--- src/rtl/adder_pkg.sv ---
// Shared definitions for the nibble-serial add/subtract datapath.
package adder_pkg;

    typedef enum logic [1:0] {
        IDLE = 2'd0,
        RUN  = 2'd1,
        DONE = 2'd2
    } state_e;

    localparam int NIBBLE_W = 4;

endpackage

--- src/rtl/nibble_adder4.sv ---
// 4-bit carry-lookahead slice; every carry is computed directly from generate/propagate terms.
module nibble_adder4 (
    input  logic [3:0] a_i,
    input  logic [3:0] b_i,
    input  logic       cin_i,
    output logic [3:0] sum_o,
    output logic       cout_o
);

    logic [3:0] g;
    logic [3:0] p;
    logic [3:0] c;

    assign g = a_i & b_i;
    assign p = a_i ^ b_i;

    assign c[0] = cin_i;
    assign c[1] = g[0] | (p[0] & cin_i);
    assign c[2] = g[1] | (p[1] & g[0]) | (p[1] & p[0] & cin_i);
    assign c[3] = g[2] | (p[2] & g[1]) | (p[2] & p[1] & g[0])
                | (p[2] & p[1] & p[0] & cin_i);
    assign cout_o = g[3] | (p[3] & g[2]) | (p[3] & p[2] & g[1])
                  | (p[3] & p[2] & p[1] & g[0])
                  | (p[3] & p[2] & p[1] & p[0] & cin_i);

    assign sum_o = p ^ c;

endmodule

--- src/rtl/nibble_serial_adder.sv ---
// WIDTH-bit add/subtract performed one nibble per clock through a single 4-bit CLA slice,
// with valid/ready handshakes on the operand and result sides.
module nibble_serial_adder
    import adder_pkg::*;
#(
    parameter int WIDTH = 16
) (
    input  logic             clk_i,
    input  logic             rst_ni,
    input  logic             in_valid_i,
    output logic             in_ready_o,
    input  logic [WIDTH-1:0] a_i,
    input  logic [WIDTH-1:0] b_i,
    input  logic             carry_i,
    input  logic             sub_i,
    output logic             out_valid_o,
    input  logic             out_ready_i,
    output logic [WIDTH-1:0] sum_o,
    output logic             carry_o,
    output logic             overflow_o,
    output logic             busy_o
);

    localparam int NIBBLES = WIDTH / NIBBLE_W;
    localparam int CNT_W   = $clog2(NIBBLES);
    localparam logic [CNT_W-1:0] LAST_NIB = CNT_W'(NIBBLES - 1);

    state_e               state_q;
    logic [CNT_W-1:0]     cnt_q;
    logic [WIDTH-1:0]     a_q;
    logic [WIDTH-1:0]     b_q;
    logic [WIDTH-1:0]     sum_q;
    logic                 carry_q;
    logic                 ovf_q;

    logic [NIBBLE_W-1:0]  a_nib;
    logic [NIBBLE_W-1:0]  b_nib;
    logic [NIBBLE_W-1:0]  slice_sum;
    logic                 slice_cout;
    logic                 msb_cin;

    assign a_nib = a_q[cnt_q*NIBBLE_W +: NIBBLE_W];
    assign b_nib = b_q[cnt_q*NIBBLE_W +: NIBBLE_W];

    nibble_adder4 u_slice (
        .a_i    (a_nib),
        .b_i    (b_nib),
        .cin_i  (carry_q),
        .sum_o  (slice_sum),
        .cout_o (slice_cout)
    );

    // Carry into the top bit, recovered from the sum bit of the final nibble.
    assign msb_cin = a_nib[NIBBLE_W-1] ^ b_nib[NIBBLE_W-1] ^ slice_sum[NIBBLE_W-1];

    always_ff @(posedge clk_i or negedge rst_ni) begin
        if (!rst_ni) begin
            state_q <= IDLE;
            cnt_q   <= '0;
            a_q     <= '0;
            b_q     <= '0;
            sum_q   <= '0;
            carry_q <= 1'b0;
            ovf_q   <= 1'b0;
        end else begin
            case (state_q)
                IDLE: begin
                    if (in_valid_i) begin
                        // Subtraction is A + ~B + 1, so B is stored inverted with carry-in forced.
                        a_q     <= a_i;
                        b_q     <= sub_i ? ~b_i : b_i;
                        carry_q <= sub_i | carry_i;
                        cnt_q   <= '0;
                        state_q <= RUN;
                    end
                end
                RUN: begin
                    sum_q   <= {slice_sum, sum_q[WIDTH-1:NIBBLE_W]};
                    carry_q <= slice_cout;
                    cnt_q   <= cnt_q + 1'b1;
                    if (cnt_q == LAST_NIB) begin
                        ovf_q   <= slice_cout ^ msb_cin;
                        state_q <= DONE;
                    end
                end
                DONE: begin
                    if (out_ready_i) begin
                        state_q <= IDLE;
                    end
                end
                default: state_q <= IDLE;
            endcase
        end
    end

    assign in_ready_o  = (state_q == IDLE);
    assign out_valid_o = (state_q == DONE);
    assign busy_o      = (state_q != IDLE);
    assign sum_o       = sum_q;
    assign carry_o     = carry_q;
    assign overflow_o  = ovf_q;

endmodule

--- config.mk ---
export PLATFORM = asap7
export DESIGN_NAME = nibble_serial_adder
export DESIGN_NICKNAME = d
export VERILOG_FILES = /design/src/rtl/adder_pkg.sv /design/src/rtl/nibble_adder4.sv /design/src/rtl/nibble_serial_adder.sv
export SDC_FILE = /design/constraint.sdc
export NUM_CORES = 1
export LEC_CHECK = 0
export BUFFER_PORTS_ARGS = -buffer_cell BUFx2_ASAP7_75t_R
export CORE_MARGIN = 1
export CORE_UTILIZATION = 50
export CORNER = BC
export CTS_CLUSTER_DIAMETER = 15
export DETAILED_ROUTE_END_ITERATION = 16
export PLACE_DENSITY = 0.79
export SLEW_MARGIN = 20
export SYNTH_ARGS = -nofsm -noshare
export SYNTH_HDL_FRONTEND = slang
export SYNTH_HIERARCHICAL = 1
export SYNTH_MINIMUM_KEEP_SIZE = 0
export SYNTH_SLANG_ARGS = --single-unit
export TNS_END_PERCENT = 10
--- constraint.sdc ---
# times in ps, capacitances in fF
create_clock -name clk_i -period 860 [get_ports clk_i]
set_input_delay 129 -clock clk_i [delete_from_list [all_inputs] [get_ports clk_i]]
set_output_delay 129 -clock clk_i [all_outputs]
set_load 2 [all_outputs]
==> results of run 1 <==
[layout by cell type (no fill, tap or decap), types with 7 or more instances in the layout]
cell type / n
AND2x2_ASAP7_75t_R: 7
AO21x1_ASAP7_75t_R: 34
BUFx2_ASAP7_75t_R: 63
DFFASRHQNx1_ASAP7_75t_R: 54
INVx1_ASAP7_75t_R: 38
NAND2x1_ASAP7_75t_R: 29
NOR2x1_ASAP7_75t_R: 15
OA211x2_ASAP7_75t_R: 9
OA21x2_ASAP7_75t_R: 31
OR3x1_ASAP7_75t_R: 15
TIEHIx1_ASAP7_75t_R: 54
XNOR2x2_ASAP7_75t_R: 12
XOR2x2_ASAP7_75t_R: 8
[flip-flops by register name, indices dropped and copies added (netlist names)]
register	flops
a_q	16
b_q	16
sum_o	16
cnt_q	2
state_q	2
carry_o	1
overflow_o	1
[metal layers]
layer	wire length (µm)	track usage (%)	part of all wire [%]	up-vias
M7	0	0	0	-
M2	262	15.4	35	1525
M3	377	16.3	51	158
M5	23	2.13	3.1	0
M4	78	2.89	11	27
M1	-	-	-	1106
M6	0	0	0	0
[power groups by stage]
| stage | sequential (mW) | clock [mW] | combinational (mW) |
|---|---|---|---|
| global route | 0.214 | 0.0520 | 0.419 |
| CTS | 0.211 | 0.0497 | 0.402 |
| floorplan | 0.195 | 0 | 0.378 |
| finish | 0.210 | 0.0490 | 0.402 |
| global placement | 0.213 | 0 | 0.394 |
| detailed placement | 0.214 | 0 | 0.401 |
[area by class of cell]
| cell class | instances | area (µm²) |
|---|---|---|
| Tie cell | 54 | 2.36 |
| Tap cell | 68 | 1.98 |
| Multi-Input combinational cell | 188 | 19.4 |
| Timing Repair Buffer | 59 | 4.32 |
| Clock buffer | 6 | 0.598 |
| Inverter | 40 | 1.78 |
| Fill cell | 475 | 34.1 |
| Clock inverter | 2 | 0.190 |
| Sequential cell | 54 | 20.5 |
[cells by family after synthesis]
logic type / count (synthesis) / share of synthesized area [%]
other cells: 1 / 0.101
fa+ha+maj: 5 / 1.85
simple gates: 79 / 15.9
compound gates: 83 / 19.2
buf+inv: 60 / 8.02
flops: 54 / 47.1
xor+xnor: 21 / 7.79
[through the flow]
step	cells	area, µm²	hold WS (ps)	total power, mW
6_report	471	51.1	49.6	0.661
4_1_cts	471	51.1	49.5	0.662
3_5_place_dp	463	50.4	48.3	0.614
3_3_place_gp	463	50.4	47.9	0.607
5_1_grt	471	51.1	50.4	0.684
2_1_floorplan	356	45.8	46.4	0.573
[worst max-delay path: cells and delay by family (launching register included)]
family                   cells  cell delay [ps]
buffers and inverters        2               60
XOR/XNOR                     2               48
AND/OR/NAND/NOR              1               25
AO/OA/AOI/OAI                4               72
adder cells (fa/ha/maj)      3               63
flip-flops                   1              115
[how the worst max path moves through the flow]
stage	start	to	slack, ps	depth (start not counted)
floorplan	cnt_q[1]$_DFFE_PN0P_	overflow_o$_DFFE_PN0P_	523	14
global placement	cnt_q[1]$_DFFE_PN0P_	overflow_o$_DFFE_PN0P_	476	12
detailed placement	cnt_q[1]$_DFFE_PN0P_	overflow_o$_DFFE_PN0P_	466	12
CTS	cnt_q[1]$_DFFE_PN0P_	overflow_o$_DFFE_PN0P_	459	12
global route	cnt_q[1]$_DFFE_PN0P_	overflow_o$_DFFE_PN0P_	443	12
finish	cnt_q[1]$_DFFE_PN0P_	overflow_o$_DFFE_PN0P_	459	12
==> summary.txt, run 1 <==
==========================================================================================
Maximum buffer depth of the clock tree                                                   2
Startpoint of the most critical register-to-register path                     cnt_q[1]$_DFFE_PN0P_
Power per standard cell area                                                  12900 nW/µm²
Yosys cell types                                                                        26
CTS HTree Levels                                                                         2
Cell count of the worst hold path                                                        2
Setup Crit Path Kind                                                          register to register
Routed Antenna Nets                                                                      0
Post-synthesis instance total                                                          303
Transition time at the pin with the least slew margin                               178 ps
Worst path setup slack after routing                                                459 ps
Count leader, synth                                                           DFFASRHQNx1_ASAP7_75t_R
Cell types occupying the most area after synthesis                            DFFASRHQNx1_ASAP7_75t_R 47%, OA21x2_ASAP7_75t_R 7.3%, AO21x1_ASAP7_75t_R 6.8%
Worst slack at placement                                                            466 ps
Req. time, crit path                                                                891 ps
Switch share                                                                         38.8%
Run status                                                                       completed
Pin count of the biggest net entering global routing                                    55
Ant diodes                                                                               0
Number of buffers inserted by port buffering                                            58
Yosys top cell area share                                                            47.1%
Post-Synthesis Mean Instance Area                                                0.143 µm²
Depth of the worst register-to-register path                                            12
Clock edge transition at the registers on the reported setup and hold paths          37 ps
Remaining global-route overflow                                                          0
Top cell types by occurrence after synthesis                                  54 x DFFASRHQNx1_ASAP7_75t_R, 38 x INVx1_ASAP7_75t_R, 34 x AO21x1_ASAP7_75t_R
Total count of hold-check failures in the final report                                   0
Placeable core area                                                               85.3 µm²
Final worst path period share                                                        46.7%
Global-route wire length before repair                                             1240 µm
Height of the die                                                                  11.3 µm
Endpoint of the worst hold-timing path                                        a_q[15]$_DFFE_PN0P_
Kind of end point of the critical path                                            register
Number of max-capacitance violations reported                                            0
Layout Nets                                                                            442
I/O pin count                                                                           59
Static leakage                                                                     25.2 nW
Clock sink count                                                                        54
Total detailed-routing wirelength                                                   742 µm
Gpl congestion                                                                       0.529
X dimension of the die                                                             11.3 µm
Hold Crit Class                                                               register to register
End of the worst register-to-register path                                    overflow_o$_DFFE_PN0P_
Total clock buffers created by CTS                                                       5
Floorplan die area                                                                 128 µm²
Share of synthesized area occupied by flip-flops and latches                         47.1%
Post-DR wirelength/cell                                                            1.58 µm
FFs w/ async S/R, synth                                                               100%
Setup total negative slack                                                            0 ps
Startpoint kind of the worst setup timing path                                    register
Hold-fix buffers at CTS                                                                  0
Switching power                                                                   0.256 mW
Clock tree from TritonCTS                                                            built
Overall track demand over capacity in global routing                                 7.53%
Number of global-route vias before repair                                             2881
Post-detailed-route DRC marker count                                                     0
Area of the mapped netlist                                                        43.4 µm²
Vias                                                                                  2816
Root cell of the clock tree                                                   BUFx2_ASAP7_75t_R
Final critical path time including I/O delays and setup                             401 ps
Highest attainable clock frequency                                                2490 MHz
Largest stage delay, worst path                                                     115 ps
Setup slack on the worst flop-to-flop path                                          459 ps
RSZ-0062 raised after global routing                                                 false
Post-CTS setup buffer count                                                              0
Total iterations of the first detailed-routing run                                       3
Starting utilization of the core area                                                51.0%
Clock latency on the worst-skew pair                                                 43 ps
Number of storage elements in the synthesis netlist                                     54
Final HPWL from detailed placement                                                  571 µm
Number of standard-cell rows in the floorplan                                           34
Comb pwr share                                                                       60.8%
Final Max Tran Viols                                                                     0
Number of instances resized during post-cts repair                                       0
Most common flop cell mapped by yosys                                         DFFASRHQNx1_ASAP7_75t_R
Most numerous cell on the critical path                                       MAJx2_ASAP7_75t_R
Master of the slowest instance on the critical path                           DFFASRHQNx1_ASAP7_75t_R
Worst Skew                                                                         4.56 ps
Cell breakdown of the critical path                                           INVx1, OAI21x1, AO21x1, FAx1, INVx2, MAJx2, MAJx2, XNOR2x1, XNOR2x2, OR3x1, AOI21x1, OA31x2
Violation count after the first detailed-route iteration                               104
Hold Startpoint                                                               a_q[15]$_DFFE_PN0P_
IR drop worst, VDD                                                                 3.53 mV
Arrival time worst endpoint                                                         432 ps
Largest fanout of any net on the critical path                                          31
Internal cell power                                                               0.405 mW
Clock network fraction of design power                                                7.4%
Relative contribution of sequential cells to total power                             31.8%
Worst rel slew slack                                                                 44.2%
Fraction of layout instances using a drive strength above 1                          36.2%
Vias per std cell                                                                     5.98
Utilization of the core after routing                                                60.0%
Cell type with the largest total area after synthesis                         DFFASRHQNx1_ASAP7_75t_R
P&R area growth vs syn                                                               17.7%
Yosys Warn Count                                                                        33
Endpoints failing setup                                                                  0
==========================================================================================
No activity file was read; power rests on OpenSTA's default activity.
==> run 2, diff against run 1 <==
==> constraint.sdc (replaced) <==
# times in ps, capacitances in fF
create_clock -name clk_i -period 376 [get_ports clk_i]
set_input_delay 56.4 -clock clk_i [delete_from_list [all_inputs] [get_ports clk_i]]
set_output_delay 56.4 -clock clk_i [all_outputs]
set_load 2 [all_outputs]
==> run 2 against run 1 <==
  * Flip-flop and latch count did not move
  * Clock-buffer cell count rose by 1
  * Global-route usage barely moved
  * Sequential power rose by 120%
  * Register-to-register slack got worse by 420 ps
  * Via count rose by 2.2%
  * Non-clock buffer count rose by 4
  * Total power rose by 130%
  * Critical endpoint unchanged
  * Largest power group unchanged
  * Highest routed layer unchanged
==> summary.txt, run 2 (synthesis gave the netlist of run 1 again) <==
==========================================================================================
Kind of end point of the critical path                                            register
Layout Nets                                                                            446
Total clock buffers created by CTS                                                       5
Endpoints failing setup                                                                  0
Final HPWL from detailed placement                                                  562 µm
Arrival time worst endpoint                                                         365 ps
Setup slack on the worst flop-to-flop path                                           41 ps
Startpoint of the most critical register-to-register path                     cnt_q[1]$_DFFE_PN0P_
Number of standard-cell rows in the floorplan                                           34
Clock edge transition at the registers on the reported setup and hold paths          31 ps
Most common library cell in the layout ignoring fill and taps                 BUFx2_ASAP7_75t_R
Maximum buffer depth of the clock tree                                                   2
Root cell of the clock tree                                                   BUFx2_ASAP7_75t_R
Placeable core area                                                               85.3 µm²
Setup total negative slack                                                            0 ps
Source of the critical timing path                                            cnt_q[1]$_DFFE_PN0P_
P&R area growth vs syn                                                               18.0%
End of the worst register-to-register path                                    overflow_o$_DFFE_PN0P_
Post-DR wirelength/cell                                                            1.56 µm
Total detailed-routing wirelength                                                   739 µm
M3 routed WL                                                                        369 µm
Vias                                                                                  2877
Vias per std cell                                                                     6.07
Number of instances resized during post-cts repair                                       0
Starting utilization of the core area                                                51.0%
Post-CTS setup buffer count                                                              0
Remaining global-route overflow                                                          0
Req. time, crit path                                                                406 ps
Commonest cells after routing, fill and taps aside                            65 x BUFx2_ASAP7_75t_R, 54 x DFFASRHQNx1_ASAP7_75t_R, 54 x TIEHIx1_ASAP7_75t_R
Highest attainable clock frequency                                                2990 MHz
Fill cells                                                                             469
Final Max Tran Viols                                                                     0
Violation count after the first detailed-route iteration                               119
Worst Skew                                                                         4.70 ps
Post-Route Hold Slack                                                              23.4 ps
Pin count of the biggest net entering global routing                                    55
Largest fanout of any net on the critical path                                          12
I/O pin count                                                                           59
Global-route wire length before repair                                             1250 µm
Floorplan die area                                                                 128 µm²
Number of buffers inserted by port buffering                                            58
Setup Crit Path Kind                                                          register to register
Routed Antenna Nets                                                                      0
Worst rel slew slack                                                                 45.0%
Startpoint kind of the worst setup timing path                                    register
Number of max-capacitance violations reported                                            0
Run status                                                                       completed
Clock sink count                                                                        54
Hold Crit Class                                                               input port to register
RSZ-0062 raised after global routing                                                 false
Post-detailed-route DRC marker count                                                     0
X dimension of the die                                                             11.3 µm
Gpl congestion                                                                       0.541
Clock latency on the worst-skew pair                                                 42 ps
Total iterations of the first detailed-routing run                                       3
Number of global-route vias before repair                                             2910
Height of the die                                                                  11.3 µm
IR drop worst, VDD                                                                 9.13 mV
M4 layer wire length in the routed design                                            88 µm
Overall track demand over capacity in global routing                                 7.52%
Total count of hold-check failures in the final report                                   0
Fraction of layout instances using a drive strength above 1                          36.7%
Ant diodes                                                                               0
Length of routed wiring on M2                                                       258 µm
Final critical path time including I/O delays and setup                             335 ps
Hold-fix buffers at CTS                                                                  0
Static leakage                                                                     25.3 nW
Transition time at the pin with the least slew margin                               176 ps
Final worst path period share                                                        89.1%
Depth of the worst register-to-register path                                            12
Worst Setup EP                                                                overflow_o$_DFFE_PN0P_
Power per standard cell area                                                  29200 nW/µm²
Clock tree from TritonCTS                                                            built
CTS HTree Levels                                                                         2
==========================================================================================
## run 2: how the worst min path moves through the flow
| stage | cells past startpoint | from | end |
|---|---|---|---|
| 6_report | 2 | a_i[5] | a_q[5]$_DFFE_PN0P_ |
| 5_1_grt | 2 | a_i[5] | a_q[5]$_DFFE_PN0P_ |
| 4_1_cts | 2 | a_i[5] | a_q[5]$_DFFE_PN0P_ |
| 3_5_place_dp | 2 | a_q[15]$_DFFE_PN0P_ | a_q[15]$_DFFE_PN0P_ |
| 3_3_place_gp | 2 | a_q[14]$_DFFE_PN0P_ | a_q[14]$_DFFE_PN0P_ |
| 2_1_floorplan | 0 | rst_ni | a_q[0]$_DFFE_PN0P_ |
## run 2: final cells by class
cell class / instances / area, µm² / area share, %
timing repair buffer: 63 / 4.72 / 9.21
sequential: 54 / 20.5 / 39.9
inverter: 40 / 1.78 / 3.47
tie: 54 / 2.36 / 4.61
multi-input combinational: 188 / 19.4 / 37.9
clock buffer: 7 / 0.510 / 0.995
tap: 68 / 1.98 / 3.87
## run 2: power breakdown
group	internal, mW	switching (mW)	leakage, nW
clock	0.0250	0.0634	0.304
combinational	0.504	0.438	18.6
sequential	0.385	0.0789	6.44
total	0.915	0.580	25.3
## run 2: stage by stage
step | setup slack, ps | utilization, % | instance area (µm²) | power [mW] | instances
5_1_grt | 33.2 | 60.1 | 51.3 | 1.55 | 474
6_report | 41.1 | 60.1 | 51.3 | 1.50 | 474
3_3_place_gp | 52.6 | 59.5 | 50.8 | 1.40 | 467
3_5_place_dp | 47.3 | 59.5 | 50.8 | 1.41 | 467
4_1_cts | 42.2 | 60.1 | 51.3 | 1.50 | 474
2_1_floorplan | 38.6 | - | 45.8 | 1.31 | 356
## run 2: critical path, stage by stage (launching register included)
cell and delay, ps:
DFFASRHQNx1_ASAP7_75t_R 73, INVx1_ASAP7_75t_R 39, OAI21x1_ASAP7_75t_R 9, AO21x1_ASAP7_75t_R 19
FAx1_ASAP7_75t_R 29, INVx2_ASAP7_75t_R 7, MAJx2_ASAP7_75t_R 20, MAJx2_ASAP7_75t_R 23
MAJx2_ASAP7_75t_R 22, XNOR2x2_ASAP7_75t_R 23, OR3x1_ASAP7_75t_R 16, AND3x1_ASAP7_75t_R 20
OA31x2_ASAP7_75t_R 20
## run 2: per-layer routing
layer	global-route usage [%]	share of wire (%)
M2	16.4	35
M3	15.5	50
M4	2.92	12
M5	2.00	3.0
M6	0	0
M7	0	0
